===== src/rtl/adc_pattern_check_if.sv =====
// Sequencer/deserializer-side bundle for one ADC channel checker.
// The sequencer/deserializer side drives the master modport; the checker uses the slave modport.
interface adc_pattern_check_if #(
    parameter int WIDTH = 12
);
    logic             seq_reset;
    logic             seq_enable;
    logic [1:0]       mode;
    logic [WIDTH-1:0] din;
    logic             din_valid;
    logic [31:0]      word_cnt;
    logic [15:0]      err_cnt;
    logic             busy;
    logic             done;
    logic             pass;

    modport master (
        output seq_reset, seq_enable, mode, din, din_valid,
        input  word_cnt, err_cnt, busy, done, pass
    );

    modport slave (
        input  seq_reset, seq_enable, mode, din, din_valid,
        output word_cnt, err_cnt, busy, done, pass
    );
endinterface


===== src/rtl/adc_pattern_check.sv =====
// ADC test-pattern checker: counts words and mismatches inside the sequencer
// window and latches a pass/fail verdict when the window closes.
module adc_pattern_check #(
    parameter int               WIDTH = 12,
    parameter logic [WIDTH-1:0] FIXED = 12'hA5C
) (
    input  logic                clk,
    input  logic                reset_n,
    adc_pattern_check_if.slave  bus
);
    typedef enum logic [2:0] {IDLE, ARMED, SYNC, CHECK, DONE} state_t;

    state_t           state_q, state_nxt;
    logic             sr_q, en_q, vld_q;
    logic [1:0]       mode_in_q, mode_r, mode_nxt;
    logic [WIDTH-1:0] din_q, exp_q, exp_nxt;
    logic [31:0]      word_q, word_nxt;
    logic [15:0]      err_q, err_nxt;
    logic             done_q, done_nxt, pass_q, pass_nxt, busy_q;

    function automatic logic [WIDTH-1:0] next_word(input logic [WIDTH-1:0] x,
                                                   input logic [1:0] m);
        case (m)
            2'd0:    next_word = x + 1'b1;
            2'd1:    next_word = ~x;
            default: next_word = FIXED;
        endcase
    endfunction

    // Input stage: every control decision works on these registered copies,
    // which is where the one-cycle count/verdict latency comes from.
    always_ff @(posedge clk or negedge reset_n) begin
        if (!reset_n) begin
            sr_q      <= 1'b0;
            en_q      <= 1'b0;
            vld_q     <= 1'b0;
            mode_in_q <= '0;
            din_q     <= '0;
        end else begin
            sr_q      <= bus.seq_reset;
            en_q      <= bus.seq_enable;
            vld_q     <= bus.din_valid;
            mode_in_q <= bus.mode;
            din_q     <= bus.din;
        end
    end

    always_ff @(posedge clk or negedge reset_n) begin
        if (!reset_n) begin
            state_q <= IDLE;
            mode_r  <= '0;
            exp_q   <= '0;
            word_q  <= '0;
            err_q   <= '0;
            done_q  <= 1'b0;
            pass_q  <= 1'b0;
            busy_q  <= 1'b0;
        end else begin
            state_q <= state_nxt;
            mode_r  <= mode_nxt;
            exp_q   <= exp_nxt;
            word_q  <= word_nxt;
            err_q   <= err_nxt;
            done_q  <= done_nxt;
            pass_q  <= pass_nxt;
            busy_q  <= (state_nxt == SYNC) || (state_nxt == CHECK);
        end
    end

    always_comb begin
        state_nxt = state_q;
        mode_nxt  = mode_r;
        exp_nxt   = exp_q;
        word_nxt  = word_q;
        err_nxt   = err_q;
        done_nxt  = done_q;
        pass_nxt  = pass_q;
        if (sr_q) begin
            state_nxt = ARMED;
            mode_nxt  = mode_in_q;
            word_nxt  = '0;
            err_nxt   = '0;
            done_nxt  = 1'b0;
            pass_nxt  = 1'b0;
        end else begin
            case (state_q)
                ARMED: if (en_q) state_nxt = SYNC;
                SYNC: begin
                    if (!en_q) begin
                        // No word was ever checked, so the verdict is a fail.
                        state_nxt = DONE;
                        done_nxt  = 1'b1;
                        pass_nxt  = 1'b0;
                    end else if (vld_q) begin
                        state_nxt = CHECK;
                        exp_nxt   = next_word(din_q, mode_r);
                        if (mode_r[1] && din_q != FIXED) err_nxt = err_q + 16'd1;
                    end
                end
                CHECK: begin
                    if (vld_q) begin
                        if (word_q != '1) word_nxt = word_q + 32'd1;
                        if (din_q != exp_q && err_q != '1) err_nxt = err_q + 16'd1;
                        exp_nxt = next_word(exp_q, mode_r);
                    end
                    // Verdict uses the post-update counts so a closing word is included.
                    if (!en_q) begin
                        state_nxt = DONE;
                        done_nxt  = 1'b1;
                        pass_nxt  = (err_nxt == '0) && (word_nxt != '0);
                    end
                end
                default: ;
            endcase
        end
    end

    assign bus.word_cnt = word_q;
    assign bus.err_cnt  = err_q;
    assign bus.busy     = busy_q;
    assign bus.done     = done_q;
    assign bus.pass     = pass_q;
endmodule


===== src/flat_wrapper.sv =====
// flat-port wrapper written by rule: the top's interface ports become plain ports
module adc_pattern_check_flat 
#(
    parameter int               WIDTH = 12,
    parameter logic [WIDTH-1:0] FIXED = 12'hA5C
)
  (clk, reset_n, bus_seq_reset, bus_seq_enable, bus_mode, bus_din, bus_din_valid, bus_word_cnt, bus_err_cnt, bus_busy, bus_done, bus_pass);
  adc_pattern_check_if #(.WIDTH(WIDTH)) bus_i ();
  input  logic clk;
  input  logic reset_n;
  input wire logic [$bits(bus_i.seq_reset)-1:0] bus_seq_reset;
  input wire logic [$bits(bus_i.seq_enable)-1:0] bus_seq_enable;
  input wire logic [$bits(bus_i.mode)-1:0] bus_mode;
  input wire logic [$bits(bus_i.din)-1:0] bus_din;
  input wire logic [$bits(bus_i.din_valid)-1:0] bus_din_valid;
  output wire logic [$bits(bus_i.word_cnt)-1:0] bus_word_cnt;
  output wire logic [$bits(bus_i.err_cnt)-1:0] bus_err_cnt;
  output wire logic [$bits(bus_i.busy)-1:0] bus_busy;
  output wire logic [$bits(bus_i.done)-1:0] bus_done;
  output wire logic [$bits(bus_i.pass)-1:0] bus_pass;
  assign bus_i.seq_reset = bus_seq_reset;
  assign bus_i.seq_enable = bus_seq_enable;
  assign bus_i.mode = bus_mode;
  assign bus_i.din = bus_din;
  assign bus_i.din_valid = bus_din_valid;
  assign bus_word_cnt = bus_i.word_cnt;
  assign bus_err_cnt = bus_i.err_cnt;
  assign bus_busy = bus_i.busy;
  assign bus_done = bus_i.done;
  assign bus_pass = bus_i.pass;
  adc_pattern_check #(.WIDTH(WIDTH), .FIXED(FIXED)) u_core (.clk(clk), .reset_n(reset_n), .bus(bus_i));
endmodule

===== config.mk =====
export PLATFORM = asap7
export DESIGN_NAME = adc_pattern_check_flat
export DESIGN_NICKNAME = d
export VERILOG_FILES = /design/src/rtl/adc_pattern_check_if.sv /design/src/rtl/adc_pattern_check.sv /design/src/flat_wrapper.sv
export SDC_FILE = /design/constraint.sdc
export NUM_CORES = 1
export LEC_CHECK = 0
export ABC_CLOCK_PERIOD_IN_PS = 1050
export BUFFER_PORTS_ARGS = -buffer_cell BUFx2_ASAP7_75t_R
export CAP_MARGIN = 15
export CORE_MARGIN = 1
export CORE_UTILIZATION = 35
export CORNER = TC
export DETAILED_ROUTE_END_ITERATION = 16
export GPL_TIMING_DRIVEN = 0
export PLACE_DENSITY = 0.62
export SETUP_SLACK_MARGIN = 50.0
export SLEW_MARGIN = 15
export SYNTH_ARGS = -nofsm -noshare
export SYNTH_HDL_FRONTEND = slang
export SYNTH_SLANG_ARGS = --single-unit

===== constraint.sdc =====
# times in ps, capacitances in fF
create_clock -name clk -period 1050 [get_ports clk]
set_input_delay 157.5 -clock clk [delete_from_list [all_inputs] [get_ports clk]]
set_output_delay 157.5 -clock clk [all_outputs]
set_load 1 [all_outputs]

# --- After elaboration in Yosys (flattened, before gate mapping) ---
# Cells that the tools add are included.
op_classes:
  n_bitwise: 3
  add_sub_neg: 4
  muxes: 34
  eq_ne: 19
  reduce_logical: 16
ops:
  columns: ["operator", "n"]
  rows:
  - ["32-bit two-way mux", 6]
  - ["16-bit two-way mux", 8]
  - ["12-bit one-hot mux with 2 select lines", 3]
  - ["12-bit two-way mux", 3]
  - ["32-bit by 1-bit adder with 32-bit output (second input constant)", 1]
  - ["32-bit != test (second input constant)", 1]
  - ["16-bit one-hot mux with 2 select lines", 1]
  - ["32-bit nonzero test", 1]
  - ["12-bit by 1-bit adder with 12-bit output (second input constant)", 2]
  - ["12-bit NOT", 2]
  - ["16-bit by 1-bit adder with 16-bit output (second input constant)", 1]
  - ["16-bit logical NOT", 1]
  - ["16-bit != test (second input constant)", 1]
  - ["3-bit two-way mux", 5]
  - ["3-bit by 2-bit == test with 1-bit output (second input constant)", 4]
  - ["12-bit != test", 1]
  - ["12-bit != test (second input constant)", 1]
  - ["3-bit by 1-bit != test with 1-bit output (second input constant)", 3]
  - ["3-bit one-hot mux with 3 select lines", 1]
  - ["2-bit by 1-bit != test with 1-bit output (second input constant)", 4]
  - ["1-bit two-way mux", 6]
  - ["3-bit by 2-bit != test with 1-bit output (second input constant)", 2]
  - ["2-bit nonzero test", 3]
  - ["5-bit AND reduction", 1]
  - ["other kinds (12)", 14]
totals:
  regBits: 85
  inputBits: 19
  out_inout_bits: 51

# --- Logic depth before layout (Yosys ltp) ---
# Gate-level depths: netlist of the first run.
logic_depth:
  word_depth: 11
  mapped_depth: 11
  depth_no_buf: 8

# --- Worst setup path before layout of the first run ---
# OpenSTA, ideal clock, no wires.
synth_timing:
  path_kind: "flip-flop to flip-flop"
  start: "reg u_core.word_q[5], in the netlist u_core.bus.word_cnt[5]"
  end: "reg u_core.pass_q, in the netlist u_core.bus.pass"
  stages_incl_launch_ff: 11
  required_ps: 1041.3
  path_buffers: 2
  period_less_slack_ps: 447.0
  t_arrival_ps: 438.3
  setup_slack_ps: 603.0
  path_cell_list: "DFFASRHQNx1 OR4x2 OR5x1 OR3x1 BUFx6f OR5x1 BUFx6f XNOR2x1 OR4x1 OR4x1 AO32x1"
synth_via:
  elab_chain_len: 10
  word_cells_on_any_way: 11
synth_rtl:
  columns: ["element", "line", "source"]
  rows:
  - ["start: declaration", "adc_pattern_check.sv:17", "logic [31:0] word_q, word_nxt;"]
  - ["start signal: assignment", "adc_pattern_check.sv:62", "word_q <= word_nxt;"]
  - ["32-bit by 1-bit adder with 32-bit output or 32-bit != test (tied branches)", "adc_pattern_check.sv:102", "if (word_q != '1) word_nxt = word_q + 32'd1;"]
  - ["32-bit two-way mux", "adc_pattern_check.sv:102", null]
  - ["32-bit two-way mux *", "adc_pattern_check.sv:101", "if (vld_q) begin"]
  - ["32-bit two-way mux *", "adc_pattern_check.sv:86", "case (state_q)"]
  - ["32-bit two-way mux *", "adc_pattern_check.sv:78", "if (sr_q) begin"]
  - ["32-bit nonzero test *", "adc_pattern_check.sv:110", "pass_nxt = (err_nxt == '0) && (word_nxt != '0);"]
  - ["1-bit logical AND *", "adc_pattern_check.sv:110", null]
  - ["1-bit two-way mux *", "adc_pattern_check.sv:107", "if (!en_q) begin"]
  - ["1-bit one-hot mux with 2 select lines *", "adc_pattern_check.sv:86", null]
  - ["1-bit two-way mux *", "adc_pattern_check.sv:78", null]
  - ["end signal: assignment", "adc_pattern_check.sv:65", "pass_q <= pass_nxt;"]
  - ["end: declaration", "adc_pattern_check.sv:19", "logic done_q, done_nxt, pass_q, pass_nxt, busy_q;"]
# Every way passes the cells marked *; elsewhere a longest branch is shown, timed or not. The select of a mux whose other input is x is not followed.
# A chain may end at the register's enable or synchronous reset.

# --- Worst setup path after layout of the first run ---
# Same ends and word-level chain as after synthesis.

==> run_results.csv, run 1 <==
group,metric,value,unit
run_status,outcome,"completed",
setup_path,max_stage_delay_cell_worst_path,"DFFASRHQNx1",
pwr,static-leakage-power,77.9,nW
global_route,grt_pass1_vias,5792,
cts,clk_path_buf_depth,2,
floorplan,std_cell_rows,57,
detailed_routing,drt-initial-drc-count,203,
timing,fmaxAchievable,2070,MHz
cts,latest_clock_arrival_within_the_worst_skew_pair,68,ps
cts,cts_repair_resize_count,0,
timing,finalHoldWorstSlack,50.5,ps
floorplan,chipWidth,17.5,um
detailed_routing,detail_route.drc_violations,0,
synthesis,seq_area_frac_synth,38.2,%
synthesis,largest_family_of_logic_cells_by_synthesized_area,"simple AND/OR/NAND/NOR gates",
detailed_routing,drt.antenna.violating_nets,0,
global_route,overflow,0,
layout,fill_cells,1255,
layout,antenna_cells,0,
cts,numCtsBuffers,9,
global_route,grt_pass1_wl,3040,um
cts,register_clock_pin_slew_on_the_reported_worst_setup_and_hold_paths,30,ps
setup_path,critical_path.endpoint_type,"register",
setup_path,crit_arrival,545,ps
timing,final-hold-violation-count,0,
detailed_routing,routed_wirelength,1980,um
cts,ctsRootBufferMaster,"BUFx4",
setup_path,r2r_cells,10,
synthesis,share_of_the_synthesized_area_in_compound_gates_ao_oa_aoi_oai,22.8,%
timing,finalSetupTns,0,ps
place,number_of_buffer_cells_added_on_primary_ports,69,
setup_path,setup.worst_path.end,"u_core.bus.pass",
setup_path,timing.rr.end,"u_core.bus.pass",
layout,final_layout_size_suffix_gt1_share,32.7,%
setup_path,setup.worst_path.start_class,"register",
timing,report.final.slew_viol_count,0,
synthesis,post_synth_num_cell_types,38,
synthesis,postSynthRegisterBits,85,
setup_path,criticalPathCategory,"reg -> reg",
pwr,irDropWorstVdd,0.000748,V
setup_path,r2r_setup_slack,566,ps
setup_path,critical_path.cell_chain,"OR4x2, OR5x1, OR3x1, BUFx6f, OR5x1, BUFx6f, XNOR2x1, OR4x1, OR4x1, AO32x1",
cts,cts.repair_timing.setup_buffer_count,0,
detailed_routing,detail_route.wl_per_cell,2.20,um
setup_path,crit_start,"u_core.bus.word_cnt[5]",
layout,fin_nets,799,
timing,setup_viol,0,
global_route,largest_net_degree_at_the_start_of_global_routing,38,
synthesis,syn-instance-count,614,
setup_path,crit_path_max_incr_delay,86,ps
cts,tritoncts,"built",
place,placer_s_final_routability_congestion_estimate,0.587,
job,max_cap_viol_count,0,
floorplan,dieArea,307,um^2
floorplan,io-pin-count,70,
min_path,hold_class,"reg -> reg",
cts,holdBufCountCts,0,
detailed_routing,avgViaCountPerCell,7.27,
synthesis,synthesis.area,84.4,um^2
timing,clock-skew-final,6.11,ps
cts,cts.htree.levels,3,
timing,tightestPinTransition,73.5,ps
pwr,power_density,1930,nW/um^2
synthesis,syn_area_per_cell,0.138,um^2
floorplan,die_height,17.5,um
detailed_routing,dr.pass1.iters,4,
place,placement.cell_area,97.1,um^2
synthesis,post_synth_xor_area_fraction,8.57,%
timing,slew_headroom,77.0,%
synthesis,adder_cell_share_of_the_synthesized_area,0,%
layout,synthToLayoutAreaGrowth,17.4,%
timing,period_minus_slack,484,ps
layout,final_design_area_no_fill,99.1,um^2
setup_path,reg2reg_from,"u_core.bus.word_cnt[5]",
setup_path,cp_max_fo,7,
detailed_routing,vias,6532,
synthesis,yosysWarnings,1,
floorplan,initial_utilization,35.4,%
place,post-dp-hpwl,1470,um
timing,rsz_0062_raised_after_global_routing,"no",
setup_path,timing.critical_path.required,1111,ps
cts,clock-sinks,85,
global_route,grt_util_all_layers,7.84,%
timing,min_period_over_period,46.1,%
synthesis,synthSimpleGateAreaFrac,23.2,%
floorplan,core_box_area,239,um^2
-- flip-flops by register name (all words and copies together) (netlist names) --
name                 flops
u_core.exp_q            12
u_core.mode_r            2
u_core.bus.busy          1
u_core.din_q            12
u_core.mode_in_q         2
u_core.sr_q              1
u_core.vld_q             1
u_core.bus.err_cnt      16
u_core.bus.word_cnt     32
u_core.en_q              1
u_core.bus.done          1
u_core.state_q           3
u_core.bus.pass          1
-- power by group --
| part | switching [mW] | total [mW] | internal [mW] |
|---|---|---|---|
| clock network | 0.0372 | 0.0627 | 0.0255 |
| registers | 0.00985 | 0.0808 | 0.0709 |
| logic | 0.0234 | 0.0482 | 0.0248 |
| total | 0.0704 | 0.192 | 0.121 |
-- cell usage after synthesis --
cell type,n,area [um^2]
DFFASRHQNx1,85,32.2
INVx1,71,3.11
OR3x1,48,4.20
AO21x1,45,3.94
XNOR2x2,41,6.58
OAI21x1,33,3.85
BUFx2,29,2.11
OA21x2,27,2.76
OR2x2,23,2.01
OR4x1,23,2.35
AND2x2,22,1.92
AO32x1,21,2.45
AND3x1,19,1.66
NOR2x1,18,1.57
OR5x1,15,1.75
NAND2x1,13,1.14
OA211x2,12,1.40
AOI21x1,11,1.28
AND4x1,9,0.919
AOI22x1,9,1.31
AO22x1,5,0.656
BUFx6f,5,0.729
NOR3x1,5,0.802
NAND3x1,4,0.642
AND5x1,3,0.350
AOI211x1,3,0.525
XOR2x2,3,0.481
OR4x2,2,0.233
AO221x1,1,0.146
AO31x2,1,0.233
AO33x2,1,0.146
BUFx3,1,0.0875
INVx2,1,0.0583
OA221x2,1,0.233
OA31x2,1,0.219
OAI22x1,1,0.146
TIEHIx1,1,0.0437
XNOR2x1,1,0.175
-- critical path: cells and delay by family (launching register included) --
kind | cells | cell delay (ps)
simple gates | 6 | 290
compound gates | 1 | 32
flops | 1 | 86
xor+xnor | 1 | 20
buf+inv | 2 | 47
-- cells by family (layout without fill, tap and decap cells) --
family                 after synthesis  in the layout
AO/OA/AOI/OAI                      172            172
buffers and inverters              107            194
AND/OR/NAND/NOR                    204            204
flip-flops                          85             85
other                                1             85
XOR/XNOR                            45             45
-- stage by stage --
| step | std cells | power (mW) | utilization (%) | setup WS [ps] |
|---|---|---|---|---|
| CTS | 899 | 0.193 | 41.6 | 569 |
| detailed placement | 883 | 0.131 | 40.7 | 576 |
| global placement | 881 | 0.130 | 40.4 | 575 |
| global route | 899 | 0.199 | 41.6 | 558 |
| floorplan | 698 | 0.121 | - | 603 |
| finish | 899 | 0.192 | 41.6 | 566 |
-- final cells by class --
class | instances | area (um^2) | share of cell area, %
clock inverter | 5 | 0.700 | 0.706
multi-input combinational | 421 | 46.1 | 46.5
timing repair buffer | 71 | 5.69 | 5.74
tie | 85 | 3.72 | 3.75
tap | 114 | 3.32 | 3.35
buffer | 35 | 2.93 | 2.96
clock buffer | 11 | 1.30 | 1.31
inverter | 72 | 3.16 | 3.19
sequential | 85 | 32.2 | 32.5
-- placed cells by master (no fill, tap or decap), drive strengths merged, types with 3 or more instances in the layout --
cell,synthesis,layout
INV,72,76
NAND3,4,4
AO22,5,5
AOI21,11,11
OA211,12,12
OAI21,33,33
OR3,48,48
AO32,21,21
NOR3,5,5
OA21,27,27
AO21,45,45
OR4,25,25
TIEHI,1,85
AND3,19,19
AOI211,3,3
AOI22,9,9
AND2,22,22
NOR2,18,18
NAND2,13,13
AND5,3,3
DFFASRHQN,85,85
BUF,35,117
XNOR2,42,42
OR2,23,23
AND4,9,9
XOR2,3,3
OR5,15,15
-- per-layer routing --
layer  wire length, um  up-vias  part of all wire [%]  track usage, %
M5                  42        0                   2.1            1.71
M1                   -     2434                     -               -
M3                 996      327                    50            16.1
M7                   0        -                     0               0
M2                 796     3724                    40            18.7
M6                   0        0                     0               0
M4                 140       47                   7.1            1.68
-- how the worst min path moves through the flow --
stage	startpoint	endpoint	slack (ps)	cells after the start
floorplan	u_core.mode_in_q[1]	u_core.mode_r[1]	51	1
global placement	u_core.mode_in_q[1]	u_core.mode_r[1]	52	1
detailed placement	u_core.mode_in_q[0]	u_core.mode_r[0]	52	1
CTS	u_core.mode_in_q[0]	u_core.mode_r[0]	51	1
global route	u_core.mode_in_q[0]	u_core.mode_r[0]	52	1
finish	u_core.mode_in_q[0]	u_core.mode_r[0]	50	1
Power figures use the tool's default switching activity.
==> run 2: changes to the inputs <==
--- a/config.mk
+++ b/config.mk
@@ -5,7 +5,8 @@
 export SDC_FILE = /design/constraint.sdc
 export NUM_CORES = 1
 export LEC_CHECK = 0
-export ABC_CLOCK_PERIOD_IN_PS = 1050
+export ABC_AREA = 1
+export ABC_CLOCK_PERIOD_IN_PS = 430
 export BUFFER_PORTS_ARGS = -buffer_cell BUFx2_ASAP7_75t_R
 export CAP_MARGIN = 15
 export CORE_MARGIN = 1
@@ -13,7 +14,7 @@
 export CORNER = TC
 export DETAILED_ROUTE_END_ITERATION = 16
 export GPL_TIMING_DRIVEN = 0
-export PLACE_DENSITY = 0.62
+export PLACE_DENSITY = 0.64
 export SETUP_SLACK_MARGIN = 50.0
 export SLEW_MARGIN = 15
 export SYNTH_ARGS = -nofsm -noshare
==> constraint.sdc (replaced) <==
# times in ps, capacitances in fF
create_clock -name clk -period 430 [get_ports clk]
set_input_delay 64.5 -clock clk [delete_from_list [all_inputs] [get_ports clk]]
set_output_delay 64.5 -clock clk [all_outputs]
set_load 1 [all_outputs]
==> run 2 against run 1 <==
Compared with the run above: core utilization rose by 0.48 points; fmax grew 28%; flip-flop and latch count unchanged; cell count is 25% higher; hold slack worse by 40 ps; global-route usage hardly changed.
==> run_results.csv, run 2 <==
group,metric,value,unit
detailed_routing,drt.antenna.violating_nets,0,
floorplan,dieArea,355,um^2
synthesis,syn-instance-count,778,
timing,clock-skew-final,5.16,ps
cts,latest_clock_arrival_within_the_worst_skew_pair,67,ps
timing,slew_headroom,53.8,%
synthesis,yosysTopAreaCellShare,32.4,%
job,max_cap_viol_count,0,
synthesis,synth_top_area_cell,"DFFASRHQNx1",
timing,rsz_0062_raised_after_global_routing,"yes",
setup_path,path_common_cell,"NOR2x1",
synthesis,most_common_cell_in_the_netlist,"NAND2x1",
floorplan,io-pin-count,70,
detailed_routing,detail_route.drc_violations,0,
global_route,largest_net_degree_at_the_start_of_global_routing,33,
synthesis,async_flop_share,100,%
pwr,static-leakage-power,90.7,nW
timing,report.final.slew_viol_count,0,
setup_path,critical_path.endpoint_type,"register",
synthesis,ys.flop_type,"DFFASRHQNx1",
setup_path,critPathBufInv,1,
global_route,grt_pass1_wl,3540,um
timing,tightestPinTransition,148,ps
detailed_routing,m3WireLength,1110,um
floorplan,core_box_area,281,um^2
layout,final_common_cell,"BUFx2",
detailed_routing,vias,7467,
min_path,hold_class,"in -> reg",
synthesis,post_synth_num_cell_types,39,
timing,setup_viol,0,
detailed_routing,avgViaCountPerCell,6.66,
cts,ctsRootBufferMaster,"BUFx4",
timing,finalSetupTns,0,ps
floorplan,initial_utilization,35.3,%
cts,cts.htree.levels,3,
layout,largest_reg_flops,32,
timing,final-hold-violation-count,0,
layout,synthToLayoutAreaGrowth,18.9,%
setup_path,crit_path_max_incr_delay,78,ps
global_route,grtUsagem4,1.72,%
setup_path,criticalPathCategory,"reg -> reg",
synthesis,postSynthRegisterBits,85,
detailed_routing,m2_length,921,um
synthesis,seq_area_frac_synth,32.4,%
setup_path,cp_max_fo,10,
floorplan,std_cell_rows,62,
detailed_routing,detail_route.wl_per_cell,2.01,um
synthesis,synthTopCellsByCount,"NAND2x1 (109), NOR2x1 (106), INVx1 (101), DFFASRHQNx1 (85), AO21x1 (46)",
global_route,grt_util_all_layers,7.79,%
setup_path,critical_path.cell_chain,"NOR2x1, NAND2x1, NOR2x1, NAND2x2, NOR2x2, BUFx6f, OR3x1, XOR2x2, NAND3x1, NOR3x1, OAI21x1",
pwr,power_density,4510,nW/um^2
cts,register_clock_pin_slew_on_the_reported_worst_setup_and_hold_paths,28,ps
timing,period_minus_slack,379,ps
floorplan,chipWidth,18.8,um
place,post-dp-hpwl,1740,um
place,placer_s_final_routability_congestion_estimate,0.590,
cts,tritoncts,"built",
global_route,most_used_routing_layer_in_global_routing,"M2",
pwr,irDropWorstVdd,0.00220,V
floorplan,die_height,18.8,um
detailed_routing,dr_wl_m4,161,um
timing,fmaxAchievable,2640,MHz
pwr,design_power_total,533,uW
setup_path,critical-path-top-delay-family,"simple AND/OR/NAND/NOR gates",
cts,clock-sinks,85,
timing,min_period_over_period,88.1,%
detailed_routing,routed_wirelength,2250,um
global_route,grt_use_m2,18.5,%
setup_path,crit_arrival,428,ps
global_route,grt_pass1_vias,6742,
synthesis,yosysWarnings,1,
place,number_of_buffer_cells_added_on_primary_ports,69,
cts,numCtsBuffers,9,
layout,antenna_cells,0,
run_status,outcome,"completed",
layout,fin_nets,1012,
global_route,overflow,0,
setup_path,setup.worst_path.start_class,"register",
cts,clk_path_buf_depth,2,
synthesis,synthesis.area,99.4,um^2
detailed_routing,dr.pass1.iters,4,
detailed_routing,drt-initial-drc-count,126,
synthesis,syn_area_per_cell,0.128,um^2
setup_path,max_stage_delay_cell_worst_path,"DFFASRHQNx1",
setup_path,timing.critical_path.required,479,ps
synthesis,synth_top_cells_by_area,"DFFASRHQNx1 (32%), NAND2x1 (9.6%), NOR2x1 (9.3%)",
layout,layout_common_cells,"BUFx2 (108), NOR2x1 (106), NAND2x1 (106)",
global_route,grtUsagem3,15.6,%
layout,final_layout_size_suffix_gt1_share,28.5,%
==> run 2: what timing repair did <==
action,in CTS,in global routing
setup buffers,16,14
gates resized for setup,2,2
hold buffers,18,0
hold endpoints to repair,21,0
pin swaps,2,5
endpoints found under the setup margin,8,12
gates cloned,1,0
==> run 2: cells by family after synthesis <==
family	after synthesis	share of synthesized area, %
AND/OR/NAND/NOR	340	33.4
AO/OA/AOI/OAI	176	20.1
buffers and inverters	135	7.45
flip-flops	85	32.4
XOR/XNOR	41	6.62
other	1	0.0440
==> run 2: worst reg2reg max path, stage by stage (launching register included) <==
cell         delay, ps
DFFASRHQNx1         78
NOR2x1              26
NAND2x1             25
NOR2x1              23
NAND2x2             25
NOR2x2              24
BUFx6f              30
OR3x1               40
XOR2x2              38
NAND3x1             21
NOR3x1              18
OAI21x1             14
==> run 2: layer usage <==
| metal | vias to the layer above | share of wire, % |
|---|---|---|
| M1 | 2898 | - |
| M2 | 4154 | 41 |
| M3 | 357 | 49 |
| M4 | 58 | 7.1 |
| M5 | 0 | 2.6 |
| M6 | 0 | 0 |
| M7 | - | 0 |
==> run 2: cell type report <==
type / count / area (um^2)
Multi-Input combinational cell: 557 / 59.9
Timing Repair Buffer: 120 / 9.78
Tie cell: 85 / 3.72
Clock inverter: 3 / 0.248
Clock buffer: 13 / 1.31
Inverter: 109 / 4.93
Fill cell: 1465 / 163
Tap cell: 124 / 3.62
Buffer: 26 / 2.49
Sequential cell: 85 / 32.2
==> run 2: stage by stage <==
| stage | area, um^2 | hold WS, ps | std cells | worst slack [ps] | util (%) |
|---|---|---|---|---|---|
| 2_1_floorplan | 103 | 43.3 | 862 | 66.3 | - |
| 3_3_place_gp | 112 | 63.2 | 1055 | 30.7 | 39.7 |
| 3_5_place_dp | 112 | 64.3 | 1057 | 28.7 | 40.0 |
| 4_1_cts | 117 | 7.66 | 1108 | 50.9 | 41.6 |
| 5_1_grt | 118 | 4.36 | 1122 | 42.8 | 42.0 |
| 6_report | 118 | 10.7 | 1122 | 51.0 | 42.0 |
==> run 2: where the power goes <==
part | total [mW] | leakage (nW) | switching [mW] | internal, mW
Combinational | 0.189 | 75.6 | 0.101 | 0.0879
Sequential | 0.207 | 13.2 | 0.0262 | 0.180
Clock | 0.138 | 1.80 | 0.0826 | 0.0554
Total | 0.533 | 90.7 | 0.209 | 0.324
==> run 2: final timing paths <==
kind	start	end	slack (ps)	depth (start not counted)
setup reg to reg	u_core.bus.word_cnt[21]	u_core.bus.pass	51	11
min in group asynchronous	reset_n	u_core.bus.err_cnt[6]	12	2
max in group asynchronous	reset_n	u_core.bus.word_cnt[11]	333	3
hold reg to reg	u_core.bus.err_cnt[13]	u_core.bus.err_cnt[13]	63	1
setup / recovery	u_core.bus.word_cnt[21]	u_core.bus.pass	51	11
hold / removal	bus_din[11]	u_core.din_q[11]	11	2
==> run 3: changes to the inputs <==
--- a/config.mk
+++ b/config.mk
@@ -5,7 +5,6 @@
 export SDC_FILE = /design/constraint.sdc
 export NUM_CORES = 1
 export LEC_CHECK = 0
-export ABC_AREA = 1
 export ABC_CLOCK_PERIOD_IN_PS = 430
 export BUFFER_PORTS_ARGS = -buffer_cell BUFx2_ASAP7_75t_R
 export CAP_MARGIN = 15
==> run 3 against run 2 <==
Compared with the run above: the flow now finishes with violations (setup timing); wire length down 9.3%; sequential power fell by 4%; first-iteration DRC count rose by 10%; combinational power decreased by 32%; fmax down 16%; clock power is 10% higher; final area is 9.9% lower; die area is 13% lower; cell count fell by 13%; via count is 6.9% lower; largest power group unchanged.
==> run_results.csv, run 3 (synthesis gave the netlist of run 1 again) <==
group,metric,value,unit
run_status,outcome,"complete, but fails checks",
run_status,violations_in_the_final_reports,"setup timing",
global_route,grt_pass1_wl,3170,um
cts,numCtsBuffers,9,
setup_path,reg2reg_from,"u_core.bus.word_cnt[18]",
min_path,hold_class,"in -> reg",
detailed_routing,drt-initial-drc-count,139,
detailed_routing,routed_wirelength,2040,um
timing,slew_headroom,78.2,%
detailed_routing,dr.pass1.iters,4,
setup_path,critPathBufInv,2,
global_route,grt_util_all_layers,8.03,%
layout,synthToLayoutAreaGrowth,26.1,%
cts,clk_path_buf_depth,2,
setup_path,critical_path.endpoint_type,"register",
setup_path,critical-path-top-delay-family,"simple AND/OR/NAND/NOR gates",
cts,tritoncts,"built",
setup_path,r2r_setup_slack,-20,ps
timing,period_minus_slack,450,ps
pwr,internal_power,299,uW
setup_path,critical_path.cell_chain,"OR5x1, OR4x1, BUFx6f, OA21x2, BUFx6f, XNOR2x2, OR5x1, OR4x1, OR4x1, AO32x1",
cts,register_clock_pin_slew_on_the_reported_worst_setup_and_hold_paths,32,ps
timing,tightestPinTransition,69.6,ps
setup_path,setup.worst_path.start_class,"register",
timing,setup_viol,1,
layout,antenna_cells,0,
layout,final_common_cell,"BUFx2",
setup_path,crit_path_max_incr_delay,79,ps
min_path,hold_start,"bus_din[8]",
layout,final_design_area_no_fill,106,um^2
setup_path,critical_path_cell_count,10,
timing,final-hold-violation-count,0,
setup_path,cp_max_fo,9,
detailed_routing,detail_route.wl_per_cell,2.10,um
setup_path,r2r_cells,10,
floorplan,chipWidth,17.5,um
detailed_routing,m2_length,791,um
timing,finalWorstSetupSlack,-19.6,ps
pwr,irDropWorstVdd,0.00192,V
min_path,hold_path_depth,2,
global_route,grt_pass1_vias,6151,
floorplan,dieArea,307,um^2
timing,fmaxAchievable,2220,MHz
detailed_routing,m3WireLength,1030,um
pwr,power.switching,179,uW
detailed_routing,dr_wl_m4,172,um
min_path,hold_path_end,"u_core.din_q[8]",
floorplan,die_height,17.5,um
layout,layout_common_cells,"BUFx2 (111), DFFASRHQNx1 (85), TIEHIx1 (85)",
place,post-dp-hpwl,1480,um
layout,largest_reg_flops,32,
pwr,power_density,4490,nW/um^2
detailed_routing,drt.antenna.violating_nets,0,
global_route,overflow,0,
setup_path,max_stage_delay_cell_worst_path,"DFFASRHQNx1",
place,placer_s_final_routability_congestion_estimate,0.590,
cts,cts.htree.levels,3,
place,number_of_buffer_cells_added_on_primary_ports,69,
job,max_cap_viol_count,0,
cts,clock-sinks,85,
detailed_routing,avgViaCountPerCell,7.15,
floorplan,initial_utilization,35.4,%
place,placement.cell_area,97.4,um^2
timing,rsz_0062_raised_after_global_routing,"yes",
floorplan,core_box_area,239,um^2
setup_path,timing.critical_path.required,493,ps
detailed_routing,detail_route.drc_violations,0,
pwr,share_clk_of_total_power,31.8,%
cts,ctsRootBufferMaster,"BUFx4",
setup_path,criticalPathCategory,"reg -> reg",
pwr,power.combinational.fraction,26.8,%
setup_path,path_common_cell,"OR4x1",
layout,fin_nets,872,
pwr,design_power_total,478,uW
global_route,largest_net_degree_at_the_start_of_global_routing,32,
layout,final_layout_size_suffix_gt1_share,38.9,%
detailed_routing,vias,6954,
timing,report.final.slew_viol_count,0,
timing,clock-skew-final,5.42,ps
pwr,static-leakage-power,92.0,nW
floorplan,io-pin-count,70,
setup_path,crit_arrival,513,ps
timing,min_period_over_period,105,%
pwr,power_switching_share,37.4,%
setup_path,timing.rr.end,"u_core.bus.pass",
cts,latest_clock_arrival_within_the_worst_skew_pair,69,ps
pwr,seqPwrFrac,41.4,%
floorplan,std_cell_rows,57,
## run 3: cell types whose count changed in the layout (fill, tap and decap cells not counted), sizes merged, moves of 10 or more
cell and change:
OR3 +33, XNOR2 +30, INV -36, OR2 +22
BUF +30, OR4 +23, OR5 +15, XOR2 -26
OA21 +11, NAND3 -15, NAND2 -102, NOR2 -97
AOI21 -10, OAI22 -23
## run 3: layer usage
| layer | part of all wire (%) | vias to the layer above | track usage, % |
|---|---|---|---|
| M5 | 2.3 | 0 | 1.87 |
| M4 | 8.4 | 50 | 1.78 |
| M1 | - | 2578 | - |
| M2 | 39 | 3924 | 18.9 |
| M7 | 0 | - | 0 |
| M6 | 0 | 0 | 0 |
| M3 | 50 | 402 | 16.6 |
## run 3: repair_timing
action                                  CTS  global route
hold endpoints to repair                 25             1
setup buffers                            32            21
endpoints found under the setup margin   20            16
hold buffers                             18             1
resized for setup                         7            10
pin swaps                                13             7
## run 3: layout make-up
class                      count  area (um^2)
inverter                      72         3.16
clock inverter                 6         1.05
buffer                        35         3.38
multi-input combinational    421         46.4
sequential                    85         32.2
fill                        1280          132
tie                           85         3.72
clock buffer                  10         1.12
timing repair buffer         144         12.1
tap                          114         3.32
## run 3: through the flow
step           hold WS [ps]  setup TNS (ps)  util, %  worst slack, ps  instances
2_1_floorplan          43.3           -6.88        -            -6.88        698
3_3_place_gp           51.5           -36.8     40.5            -36.8        881
3_5_place_dp           52.3           -34.8     40.8            -34.8        884
4_1_cts               0.731           -18.8     43.6            -18.8        950
5_1_grt                2.79           -25.0     44.6            -25.0        972
6_report               7.65           -19.6     44.6            -19.6        972
## run 3: power by group through the flow
| stage | sequential [mW] | clock (mW) | combinational (mW) |
|---|---|---|---|
| floorplan | 0.198 | 0 | 0.0970 |
| global placement | 0.203 | 0 | 0.115 |
| detailed placement | 0.203 | 0 | 0.118 |
| CTS | 0.198 | 0.155 | 0.121 |
| global route | 0.199 | 0.160 | 0.135 |
| finish | 0.198 | 0.152 | 0.128 |
## run 3: worst max path at each step
| stage | to | from | slack [ps] |
|---|---|---|---|
| floorplan | u_core.bus.pass | u_core.bus.word_cnt[10] | -7 |
| finish | u_core.bus.pass | u_core.bus.word_cnt[18] | -20 |
| CTS | u_core.bus.pass | u_core.bus.word_cnt[12] | -19 |
| detailed placement | u_core.bus.pass | u_core.bus.word_cnt[10] | -35 |
| global placement | u_core.bus.pass | u_core.bus.word_cnt[5] | -37 |
| global route | u_core.bus.pass | u_core.bus.word_cnt[12] | -25 |
